`config.mk`:
```
export PLATFORM = asap7
export DESIGN_NAME = exp6_exibe_sequencia
export DESIGN_NICKNAME = d
export VERILOG_FILES = /design/src/rtl/exp6_pkg.sv /design/src/rtl/exp6_temporizador.sv /design/src/rtl/exp6_exibe_sequencia.sv
export SDC_FILE = /design/constraint.sdc
export NUM_CORES = 1
export LEC_CHECK = 0
export ABC_AREA = 1
export BUFFER_PORTS_ARGS = -buffer_cell BUFx2_ASAP7_75t_R
export CORE_MARGIN = 0.75
export CORE_UTILIZATION = 53
export CORNER = TC
export DETAILED_ROUTE_END_ITERATION = 12
export GPL_ROUTABILITY_DRIVEN = 0
export PLACE_DENSITY = 0.73
export SYNTH_ARGS = -nofsm -noshare
export SYNTH_HDL_FRONTEND = slang
export SYNTH_SLANG_ARGS = --single-unit
```
`constraint.sdc`:
```
# times in ps, capacitances in fF
create_clock -name clock -period 385 [get_ports clock]
set_clock_uncertainty 15 [all_clocks]
set_input_delay 38.5 -clock clock [delete_from_list [all_inputs] [get_ports clock]]
set_output_delay 38.5 -clock clock [all_outputs]
set_load 1 [all_outputs]
```
`src/rtl/exp6_pkg.sv`:
```
// Shared definitions for the sequence playback unit of the memory game.
// Holds the playback state encodings, which double as the codes shown on
// the 7-segment debug display, the code shown for an unknown state, and a
// helper that sizes the playback timer.
package exp6_pkg;

  typedef enum logic [3:0] {
    OCIOSO  = 4'd0,
    CARREGA = 4'd1,
    ACENDE  = 4'd2,
    APAGA   = 4'd3,
    PROXIMO = 4'd4,
    CONCLUI = 4'd5
  } estado_t;

  localparam logic [3:0] CODIGO_DESCONHECIDO = 4'hF;

  // Counter width able to hold 0..m-1, never narrower than one bit.
  function automatic int largura_contador(input int m);
    return (m > 1) ? $clog2(m) : 1;
  endfunction

  // Debug display code for a state; anything outside the known set shows F.
  function automatic logic [3:0] codigo_estado(input estado_t e);
    logic [3:0] codigo;
    case (e)
      OCIOSO:  codigo = 4'd0;
      CARREGA: codigo = 4'd1;
      ACENDE:  codigo = 4'd2;
      APAGA:   codigo = 4'd3;
      PROXIMO: codigo = 4'd4;
      CONCLUI: codigo = 4'd5;
      default: codigo = CODIGO_DESCONHECIDO;
    endcase
    return codigo;
  endfunction

endpackage

```
`src/rtl/exp6_temporizador.sv`:
```
// Up-counter used to time the lit and blank phases of each element.
// Ports:
//   clock  - system clock
//   reset  - asynchronous active-high reset, clears the count
//   zera   - synchronous clear, has priority over conta
//   conta  - advance the count by one; wraps to 0 after M-1
//   fim_t  - high while the count equals M-1
//   valor  - current count, so the parent can compare against shorter
//            terminal values when a single timer serves both phases
module exp6_temporizador
  import exp6_pkg::*;
#(
  parameter int M = 1000
) (
  input  logic                             clock,
  input  logic                             reset,
  input  logic                             zera,
  input  logic                             conta,
  output logic                             fim_t,
  output logic [largura_contador(M)-1:0]   valor
);

  localparam int W = largura_contador(M);
  localparam logic [W-1:0] TERMINAL = W'(M - 1);

  // Count register: clear has priority, otherwise advance and wrap at M-1.
  always_ff @(posedge clock or posedge reset) begin
    if (reset) begin
      valor <= '0;
    end else if (zera) begin
      valor <= '0;
    end else if (conta) begin
      valor <= (valor == TERMINAL) ? '0 : valor + W'(1);
    end
  end

  assign fim_t = (valor == TERMINAL);

endmodule

```
`src/rtl/exp6_exibe_sequencia.sv`:
```
// Playback unit for the memory game: walks the sequence memory from
// address 0 up to limite, lighting each element on the LEDs for ON_CYCLES
// and then blanking for OFF_CYCLES, and pulses fim once at the end.
// Ports:
//   clock, reset - system clock, asynchronous active-high reset
//   iniciar      - start request, only looked at while idle
//   limite       - last address to show (inclusive)
//   dado_mem     - sequence memory read data for endereco
//   endereco     - sequence memory address (registered)
//   leds         - LED drive (registered, follows the state by one cycle)
//   exibindo     - high while playback is in progress
//   fim          - one-cycle done pulse (registered)
//   db_estado    - state code for the debug display
module exp6_exibe_sequencia
  import exp6_pkg::*;
#(
  parameter int ON_CYCLES  = 1000,
  parameter int OFF_CYCLES = 500
) (
  input  logic       clock,
  input  logic       reset,
  input  logic       iniciar,
  input  logic [3:0] limite,
  input  logic [3:0] dado_mem,
  output logic [3:0] endereco,
  output logic [3:0] leds,
  output logic       exibindo,
  output logic       fim,
  output logic [3:0] db_estado
);

  // One timer serves both phases, so it is sized for the longer one and
  // the shorter phase's terminal count is compared here.
  localparam int M_TEMP = (ON_CYCLES > OFF_CYCLES) ? ON_CYCLES : OFF_CYCLES;
  localparam int W_TEMP = largura_contador(M_TEMP);
  localparam logic [W_TEMP-1:0] TERM_ON  = W_TEMP'(ON_CYCLES - 1);
  localparam logic [W_TEMP-1:0] TERM_OFF = W_TEMP'(OFF_CYCLES - 1);

  estado_t           estado;
  estado_t           proximo_estado;
  logic [3:0]        dado_latch;
  logic              temp_zera;
  logic              temp_conta;
  logic              temp_fim;
  logic [W_TEMP-1:0] temp_valor;
  logic              fim_on;
  logic              fim_off;

  exp6_temporizador #(
    .M(M_TEMP)
  ) u_temporizador (
    .clock (clock),
    .reset (reset),
    .zera  (temp_zera),
    .conta (temp_conta),
    .fim_t (temp_fim),
    .valor (temp_valor)
  );

  // The phase matching the timer size can use the timer's own terminal
  // flag; the other phase ends on its own shorter count.
  assign fim_on  = (ON_CYCLES == M_TEMP)  ? temp_fim : (temp_valor == TERM_ON);
  assign fim_off = (OFF_CYCLES == M_TEMP) ? temp_fim : (temp_valor == TERM_OFF);

  // State register.
  always_ff @(posedge clock or posedge reset) begin
    if (reset) begin
      estado <= OCIOSO;
    end else begin
      estado <= proximo_estado;
    end
  end

  // Next-state logic and the combinational Moore outputs. The timer only
  // runs in the lit and blank phases and is cleared on each terminal count,
  // so every phase starts counting from zero.
  always_comb begin
    proximo_estado = estado;
    temp_conta     = 1'b0;
    temp_zera      = 1'b1;
    exibindo       = 1'b0;
    case (estado)
      OCIOSO: begin
        if (iniciar) begin
          proximo_estado = CARREGA;
        end
      end
      CARREGA: begin
        exibindo       = 1'b1;
        proximo_estado = ACENDE;
      end
      ACENDE: begin
        exibindo   = 1'b1;
        temp_conta = 1'b1;
        temp_zera  = fim_on;
        if (fim_on) begin
          proximo_estado = APAGA;
        end
      end
      APAGA: begin
        exibindo   = 1'b1;
        temp_conta = 1'b1;
        temp_zera  = fim_off;
        if (fim_off) begin
          proximo_estado = (endereco == limite) ? CONCLUI : PROXIMO;
        end
      end
      PROXIMO: begin
        exibindo       = 1'b1;
        proximo_estado = CARREGA;
      end
      CONCLUI: begin
        proximo_estado = OCIOSO;
      end
      default: begin
        proximo_estado = OCIOSO;
      end
    endcase
  end

  assign db_estado = codigo_estado(estado);

  // Datapath registers. The element is captured as CARREGA ends; the LED
  // and done registers are loaded from the current state, so they show the
  // lit phase and the done pulse one cycle after the state enters them.
  // The address only moves forward in PROXIMO, so with limite=15 it stops
  // at 15 and is brought back to 0 through CONCLUI, never by wrapping.
  always_ff @(posedge clock or posedge reset) begin
    if (reset) begin
      endereco   <= 4'd0;
      dado_latch <= 4'd0;
      leds       <= 4'd0;
      fim        <= 1'b0;
    end else begin
      fim  <= (estado == CONCLUI);
      leds <= (estado == ACENDE) ? dado_latch : 4'd0;
      if (estado == CARREGA) begin
        dado_latch <= dado_mem;
      end
      case (estado)
        PROXIMO:         endereco <= endereco + 4'd1;
        OCIOSO, CONCLUI: endereco <= 4'd0;
        default:         endereco <= endereco;
      endcase
    end
  end

endmodule
```
==> flow_summary.yaml, run 1 <==
finish:
  finalNonFillerCells: 244
  syn2layout_area_growth_pct: 21.9
  drive_above_1_share: 0.369
  post-route-cell-area_um2: 26.2
  layout_common_cells: "35 x BUFx2, 26 x DFFASRHQNx1, 26 x TIEHIx1"
  n_antenna_cell: 0
  fin_nets: 210
  ff_latch_area_um2: 9.86
  layout_commonest_cell: "BUFx2"
  fill_cells: 215
  multi_input_area_um2: 10.1
synthesis:
  ys_seq_area_frac: 0.459
  ys_warn_count: 1
  yosysTopAreaCell: "DFFASRHQNx1"
  synth_top_area_frac: 0.459
  postSynth.asyncResetShare: 1.00
  synth-main-ff-cell: "DFFASRHQNx1"
  ys_seq_elements: 26
  synth_cell_types: 26
  synth_area_leaders: "DFFASRHQNx1 46%, NOR2x1 6.1%, NOR2x2 5.4%"
  avgSynthCellArea_um2: 0.152
  postSynthCellCount: 141
  syn-cell-area_um2: 21.5
critical_path:
  worstSetupStartpointType: "flip-flop"
  critical_path.top_delay_family: "simple AND/OR/NAND/NOR gates"
  worstPathMaxFanout: 10
  cp.required_ps: 332
  critical_path_class: "reg2out"
  cp-end-kind: "output pin"
  cpMaxStageDelayCell: "DFFASRHQNx1"
  crit_arrival_ps: 284
  crit_chain: "AND3x1, OR4x2, BUFx2"
  crit_path_max_incr_delay_ps: 97
  crit_buf_inv: 1
sta:
  whs_ps: 17.1
  setup_viol: 0
  final_hold_viol_count: 0
  rsz0062_at_grt: "false"
  fin_crit_ps: 337
  drv_slew: 0
  slew_headroom: 0.321
  tightest_slew_ps: 217
  finalCritPeriodShare: 0.875
  fmax_ghz: 2.97
  final.setup.tns_ps: 0
clock_tree:
  cts.sink_count: 26
  cts_resized: 0
  cts_root_buf: "BUFx2"
  post-cts-setup-buffers: 0
  path_clk_slew_ps: 45
  htreeDepth: 1
  clockBufferDepth: 2
  clk_latency_ps: 51
  cts_tree: "done"
  cts_hold_buf: 5
  numCtsBuffers: 3
global_routing:
  grt_overflow: 0
  gr-usage-all-layers: 0.0719
  grt_max_degree: 27
  grt_pass1_wl_um: 560
  grt_pass1_vias: 1339
drt:
  wl_per_cell_um: 1.29
  drc_errors: 0
  drt-initial-drc-count: 31
  via_per_inst: 5.27
  final_antenna_net_count: 0
  wl_um: 315
  vias: 1285
  dr.pass1.iters: 3
pwr:
  power.total_uw: 89.0
  peakVddDrop_mv: 2.01
  p_per_area_mw_per_mm2: 3400
  power.leakage_nw: 20.3
floorplanning:
  coreArea_um2: 39.2
  dieHeight_um: 7.86
  fp-row-count: 23
  io_pins: 25
  fp.dieArea_um2: 61.8
  start_util: 0.547
  die_w_um: 7.86
place:
  dp_cells: 232
  port_buffers: 24
  dp_hpwl_um: 252
  dpl_cell_area_um2: 25.3
run:
  maxCapViolCount: 0
run_status:
  status: "completed"
min_path:
  min_path_type: "in2reg"
layer usage:
metal | GRT usage | wire, um | vias to the layer above | share of wire
M1 | - | - | 525 | -
M2 | 0.150 | 118 | 695 | 0.37
M3 | 0.156 | 162 | 51 | 0.51
M4 | 0.0189 | 23 | 14 | 0.073
M5 | 0.0251 | 11 | 0 | 0.035
M6 | 0 | 0 | 0 | 0
M7 | 0 | 0 | - | 0
cell families (layout without fill, tap and decap cells):
kind of cell    count (synthesis)  after routing  share of synthesized area
simple gates                   57             57                      0.290
flops                          26             26                      0.459
buf+inv                        26             58                     0.0666
compound gates                 19             19                     0.0924
xor+xnor                       12             12                     0.0897
other cells                     1             26                    0.00204
flip-flops by register name (all words and copies together), names as in the netlist:
signal                flops
endereco                  4
leds                      4
u_temporizador.valor     10
dado_latch                4
fim                       1
estado                    3
Yosys cell counts, types with 3 or more instances:
cell type	n
INVx1	19
XNOR2x2	6
AO21x1	9
NAND2x1	7
BUFx2	3
OR3x1	4
XOR2x2	6
NOR2x2	8
NOR2x1	15
NAND3x1	3
OAI21x1	6
AND3x1	6
DFFASRHQNx1	26
AND2x2	8
layout make-up:
| cell class | count | share of cell area |
|---|---|---|
| Tap cell | 46 | 0.0513 |
| Tie cell | 26 | 0.0435 |
| Inverter | 22 | 0.0407 |
| Clock inverter | 1 | 0.00279 |
| Timing Repair Buffer | 32 | 0.0892 |
| Clock buffer | 3 | 0.00836 |
| Multi-Input combinational cell | 88 | 0.387 |
| Sequential cell | 26 | 0.377 |
where the power goes:
part           internal (mW)  switching (mW)
sequential            0.0475               0
combinational        0.00335         0.00464
clock                0.00925          0.0242
total                 0.0601          0.0289
metrics by stage:
step / setup WS (ps) / utilization
after global routing: 33.8 / 0.667
after floorplan: 129 / -
after CTS: 44.9 / 0.661
after global placement: 94.0 / 0.644
after detailed placement: 89.3 / 0.644
final: 48.0 / 0.667
worst reg2reg max path, stage delays in order, from the launching register on:
cell         delay, ps
DFFASRHQNx1         97
INVx6               18
AND3x4              34
OAI21x1             26
AO21x1              71
NOR2x2              20
worst paths after layout:
path                                    start                      end  slack, ps  cells past startpoint
worst min-delay path                limite[3]                estado[0]         17                      5
min in group asynchronous               reset                  leds[3]         21                      2
max in group asynchronous               reset              endereco[2]        297                      2
worst max register to register      estado[1]  u_temporizador.valor[3]         85                      5
worst min register to register  dado_latch[3]                  leds[3]         56                      2
worst max-delay path                estado[1]                 exibindo         48                      3
Power figures use the tool's default switching activity.
==> inputs of run 2 (changes only) <==
--- a/config.mk
+++ b/config.mk
@@ -12,6 +12,7 @@
 export CORNER = TC
 export DETAILED_ROUTE_END_ITERATION = 12
 export GPL_ROUTABILITY_DRIVEN = 0
+export GPL_TIMING_DRIVEN = 0
 export PLACE_DENSITY = 0.73
 export SYNTH_ARGS = -nofsm -noshare
 export SYNTH_HDL_FRONTEND = slang
==> run 2 against run 1 <==
Effect of this change:
- sequential power hardly changed
- first-iteration DRC count is 19% lower
- largest cell class unchanged
- design area is 1.1% higher
- via count is 4.3% higher
- wire length is 1.6% lower
- clock-buffer cell count stayed put
- non-clock buffer count is 3 higher
- die area stayed put
- global-route usage is 0.22 points lower
- critical path depth is 1 higher
- total power hardly changed
==> flow_summary.yaml, run 2 (synthesized netlist as in run 1, its figures left out) <==
critical_path:
  timing.rr.start: "estado[1]"
  crit_path_max_incr_delay_ps: 97
  critical_path.top_delay_family: "flip-flops"
  cp-end-kind: "output pin"
  worstSetupStartpointType: "flip-flop"
  crit_chain: "AND3x1, BUFx2, OR4x2, BUFx2"
  crit_arrival_ps: 282
  worstPathMaxFanout: 10
  crit_top_cell: "BUFx2"
  crit_buf_inv: 2
  critical_path_class: "reg2out"
  crit_path_start: "estado[1]"
  cpMaxStageDelayCell: "DFFASRHQNx1"
  cp.required_ps: 332
drt:
  drt-initial-drc-count: 25
  wl_um: 310
  wl_m3_um: 159
  wl_per_cell_um: 1.26
  wl_m2_um: 112
  final_antenna_net_count: 0
  dr.pass1.iters: 2
  route.m4.wl_um: 27
  via_per_inst: 5.43
  dr.max_layer_used: "M5"
  drc_errors: 0
  vias: 1340
pwr:
  p_per_area_mw_per_mm2: 3360
  power.switching_uw: 29.0
  power.leakage_nw: 21.1
  p_seq_frac: 0.534
  peakVddDrop_mv: 1.76
  swShare: 0.326
  clock_power_share: 0.378
  comb_power_share: 0.088
  internal_power_uw: 59.9
floorplanning:
  io_pins: 25
  coreArea_um2: 39.2
  start_util: 0.547
  die_w_um: 7.86
  dieHeight_um: 7.86
  fp.dieArea_um2: 61.8
  fp-row-count: 23
finish:
  fill_cells: 217
  n_antenna_cell: 0
  layout_commonest_cell: "BUFx2"
  finalNonFillerCells: 247
  drive_above_1_share: 0.378
  max_flop_register: "u_temporizador.valor"
  largest_register_ffs: 10
  syn2layout_area_growth_pct: 23.2
  layout_common_cells: "37 x BUFx2, 26 x DFFASRHQNx1, 26 x TIEHIx1"
  fin_nets: 213
sta:
  setup_viol: 0
  drv_slew: 0
  fmax_ghz: 2.98
  final.setup.tns_ps: 0
  tightest_slew_ps: 216
  slew_headroom: 0.324
  finalCritPeriodShare: 0.872
  final_hold_viol_count: 0
  fin_crit_ps: 336
  rsz0062_at_grt: "false"
run_status:
  status: "completed"
global_routing:
  grt_overflow: 0
  gr-usage-all-layers: 0.0698
  grt_max_degree: 27
  grt_pass1_wl_um: 544
  grt_pass1_vias: 1340
clock_tree:
  numCtsBuffers: 3
  clk_latency_ps: 51
  post-cts-setup-buffers: 0
  cts_root_buf: "BUFx2"
  htreeDepth: 1
  cts_tree: "done"
  cts.sink_count: 26
  path_clk_slew_ps: 45
  clockBufferDepth: 2
place:
  dp_hpwl_um: 242
  port_buffers: 24
  dp_cells: 236
min_path:
  min_path_type: "in2reg"
  hp-start: "dado_mem[3]"
run:
  maxCapViolCount: 0
## run 2: power groups by stage
stage	combinational, mW	clock (mW)	sequential [mW]
3_3_place_gp	0.00649	0	0.0494
2_1_floorplan	0.00440	0	0.0494
6_report	0.00785	0.0336	0.0475
4_1_cts	0.00760	0.0340	0.0475
3_5_place_dp	0.00658	0	0.0494
5_1_grt	0.00850	0.0359	0.0475
## run 2: per-layer routing
metal	track usage	up-vias
M3	0.152	61
M7	0	-
M2	0.146	735
M6	0	0
M1	-	531
M4	0.0168	13
M5	0.0244	0
## run 2: path summary, 6_finish.rpt
check | cells past startpoint | slack (ps) | end
worst max-delay path | 4 | 49 | exibindo
max in group asynchronous | 2 | 298 | endereco[3]
worst min register to register | 2 | 56 | leds[3]
worst max register to register | 6 | 108 | u_temporizador.valor[9]
min in group asynchronous | 2 | 20 | dado_latch[3]
worst min-delay path | 3 | 5 | dado_latch[3]
## run 2: cell type report
type | count | area, um^2 | area share
Timing Repair Buffer | 31 | 2.26 | 0.0854
Tap cell | 46 | 1.34 | 0.0507
Tie cell | 26 | 1.14 | 0.0430
Clock buffer | 3 | 0.219 | 0.00827
Multi-Input combinational cell | 88 | 10.1 | 0.383
Buffer | 4 | 0.365 | 0.0138
Clock inverter | 1 | 0.0729 | 0.00276
Sequential cell | 26 | 9.86 | 0.373
Inverter | 22 | 1.06 | 0.0402
## run 2: worst reg2reg max path, stage by stage (launching register included)
cell,delay (ps)
DFFASRHQNx1,97
INVx6,18
AND3x4,34
OAI21x1,27
AO21x1,32
BUFx6f,26
NOR2x2,13
## run 2: stage by stage
| stage | total power [mW] | hold WS (ps) | utilization | area, um^2 | setup slack, ps |
|---|---|---|---|---|---|
| after CTS | 0.0891 | 1.36 | 0.672 | 26.4 | 48.4 |
| final | 0.0889 | 4.59 | 0.674 | 26.4 | 49.4 |
| after global routing | 0.0919 | 1.78 | 0.674 | 26.4 | 40.7 |
| after global placement | 0.0559 | 48.1 | 0.654 | 25.6 | 117 |
| after detailed placement | 0.0560 | 48.4 | 0.654 | 25.6 | 114 |
| after floorplan | 0.0538 | 31.4 | - | 22.6 | 129 |
## run 2: timing repair
action                    in CTS  in global routing
hold buffers                   6                  1
hold endpoints to repair       4                  1
gates resized for setup        0                  0
==> inputs of run 3 (changes only) <==
--- a/config.mk
+++ b/config.mk
@@ -11,9 +11,10 @@
 export CORE_UTILIZATION = 53
 export CORNER = TC
 export DETAILED_ROUTE_END_ITERATION = 12
-export GPL_ROUTABILITY_DRIVEN = 0
+export GPL_ROUTABILITY_DRIVEN = 1
 export GPL_TIMING_DRIVEN = 0
 export PLACE_DENSITY = 0.73
+export RECOVER_POWER = 100
 export SYNTH_ARGS = -nofsm -noshare
 export SYNTH_HDL_FRONTEND = slang
 export SYNTH_SLANG_ARGS = --single-unit
==> constraint.sdc (replaced) <==
# times in ps, capacitances in fF
create_clock -name clock -period 385 [get_ports clock]
set_clock_uncertainty 15 [all_clocks]
set_input_delay 96.25 -clock clock [delete_from_list [all_inputs] [get_ports clock]]
set_output_delay 96.25 -clock clock [all_outputs]
set_load 1 [all_outputs]
==> run 3 against run 2 <==
Effect of this change:
- global-route usage rose by 0.087 points
- hold slack improved by 36 ps
- non-clock buffer count is 1 lower
- highest routed layer unchanged
==> flow_summary.yaml, run 3 (synthesized netlist as in run 1, its figures left out) <==
finish:
  post-route-cell-area_um2: 26.4
  drive_above_1_share: 0.370
  fin_nets: 212
  n_antenna_cell: 0
  syn2layout_area_growth_pct: 22.9
  layout_common_cells: "32 x BUFx2, 26 x DFFASRHQNx1, 26 x TIEHIx1"
  layout_commonest_cell: "BUFx2"
  largest_register_ffs: 10
  max_flop_register: "u_temporizador.valor"
global_routing:
  gr-usage-all-layers: 0.0706
  grt_pass1_vias: 1340
  grt_pass1_wl_um: 550
  grt_max_degree: 27
  grt_overflow: 0
critical_path:
  critical_path_class: "reg2out"
  reg2reg_slack_ps: 83
  cp-end-kind: "output pin"
  crit_arrival_ps: 266
  worstPathMaxFanout: 5
  cp.required_ps: 274
  worstSetupStartpointType: "flip-flop"
drt:
  wl_um: 318
  drt-initial-drc-count: 19
  via_per_inst: 5.40
  dr.pass1.iters: 2
  drc_errors: 0
  wl_per_cell_um: 1.29
  final_antenna_net_count: 0
  vias: 1329
run:
  maxCapViolCount: 0
sta:
  final.setup.tns_ps: 0
  slew_headroom: 0.323
  whs_ps: 40.6
  setup_ws_ps: 7.87
  fmax_ghz: 2.65
  final_hold_viol_count: 0
  tightest_slew_ps: 216
  fin_crit_ps: 377
  rsz0062_at_grt: "false"
  finalCritPeriodShare: 0.980
  drv_slew: 0
  setup_viol: 0
floorplanning:
  dieHeight_um: 7.86
  fp.dieArea_um2: 61.8
  die_w_um: 7.86
  start_util: 0.547
  io_pins: 25
  fp-row-count: 23
  coreArea_um2: 39.2
place:
  dpl_cell_area_um2: 25.6
  routabilityCongestion: 0.542
  dp_hpwl_um: 242
  dp_slack_ps: 56.4
  port_buffers: 24
pwr:
  power.total_uw: 87.7
  p_seq_frac: 0.541
  power.switching_uw: 28.7
  comb_power_share: 0.076
  power.leakage_nw: 21.6
  p_per_area_mw_per_mm2: 3330
  clock_power_share: 0.383
  internal_power_uw: 59.0
  swShare: 0.327
  peakVddDrop_mv: 1.75
clock_tree:
  clk_latency_ps: 51
  numCtsBuffers: 3
  cts.sink_count: 26
  cts_tree: "done"
  cts_hold_buf: 0
  htreeDepth: 1
  path_clk_slew_ps: 46
  cts_root_buf: "BUFx2"
  clockBufferDepth: 2
run_status:
  status: "completed"
min_path:
  min_path_type: "in2reg"
run 3: cell types whose count changed in the layout (fill, tap and decap cells not counted):
| cell | delta |
|---|---|
| BUFx2 | -5 |
| BUFx3 | +4 |
| NOR2x1 | +1 |
| NOR2x2 | -1 |
run 3: power by group through the flow:
stage               Clock [mW]  Sequential [mW]  Combinational [mW]
global placement             0           0.0494             0.00649
floorplan                    0           0.0494             0.00440
CTS                     0.0340           0.0475             0.00660
finish                  0.0336           0.0475             0.00666
global route            0.0359           0.0475             0.00726
detailed placement           0           0.0494             0.00658
run 3: worst max-delay path, stage by stage (launching register included):
cell and delay (ps):
DFFASRHQNx1 79, BUFx3 27, NAND2x1 16, NOR2x1 23, OR4x2 48, BUFx2 21
run 3: what timing repair did:
action / CTS / global route
setup buffers: 5 / 1
pin swaps: 0 / 0
resized for setup: 0 / 1
setup endpoints to repair: 1 / 1
run 3: path summary, 6_finish.rpt:
kind,startpoint,end,cells past startpoint
min in group asynchronous,reset,dado_latch[1],2
max in group asynchronous,reset,endereco[3],2
worst max register to register,u_temporizador.valor[0],u_temporizador.valor[9],6
worst min register to register,dado_latch[0],leds[0],2
worst min-delay path,dado_mem[0],dado_latch[0],2
worst max-delay path,estado[0],exibindo,5
run 3: final cells by class:
| type | instances | area (um^2) |
|---|---|---|
| Clock buffer | 3 | 0.219 |
| Fill cell | 222 | 12.9 |
| Buffer | 4 | 0.306 |
| Tap cell | 46 | 1.34 |
| Clock inverter | 1 | 0.0729 |
| Timing Repair Buffer | 30 | 2.30 |
| Multi-Input combinational cell | 88 | 10.1 |
| Inverter | 22 | 1.06 |
| Tie cell | 26 | 1.14 |
| Sequential cell | 26 | 9.86 |
run 3: routing by layer:
layer	GRT usage	vias to the layer above	wire length, um
M6	0	0	0
M4	0.0168	13	24
M2	0.149	736	115
M5	0.0222	0	10
M3	0.155	51	168
M1	-	529	-
M7	0	-	0
run 3: per-stage QoR:
stage | instances | util
global route | 246 | 0.672
global placement | 236 | 0.654
floorplan | 166 | -
CTS | 245 | 0.674
detailed placement | 236 | 0.654
finish | 246 | 0.672
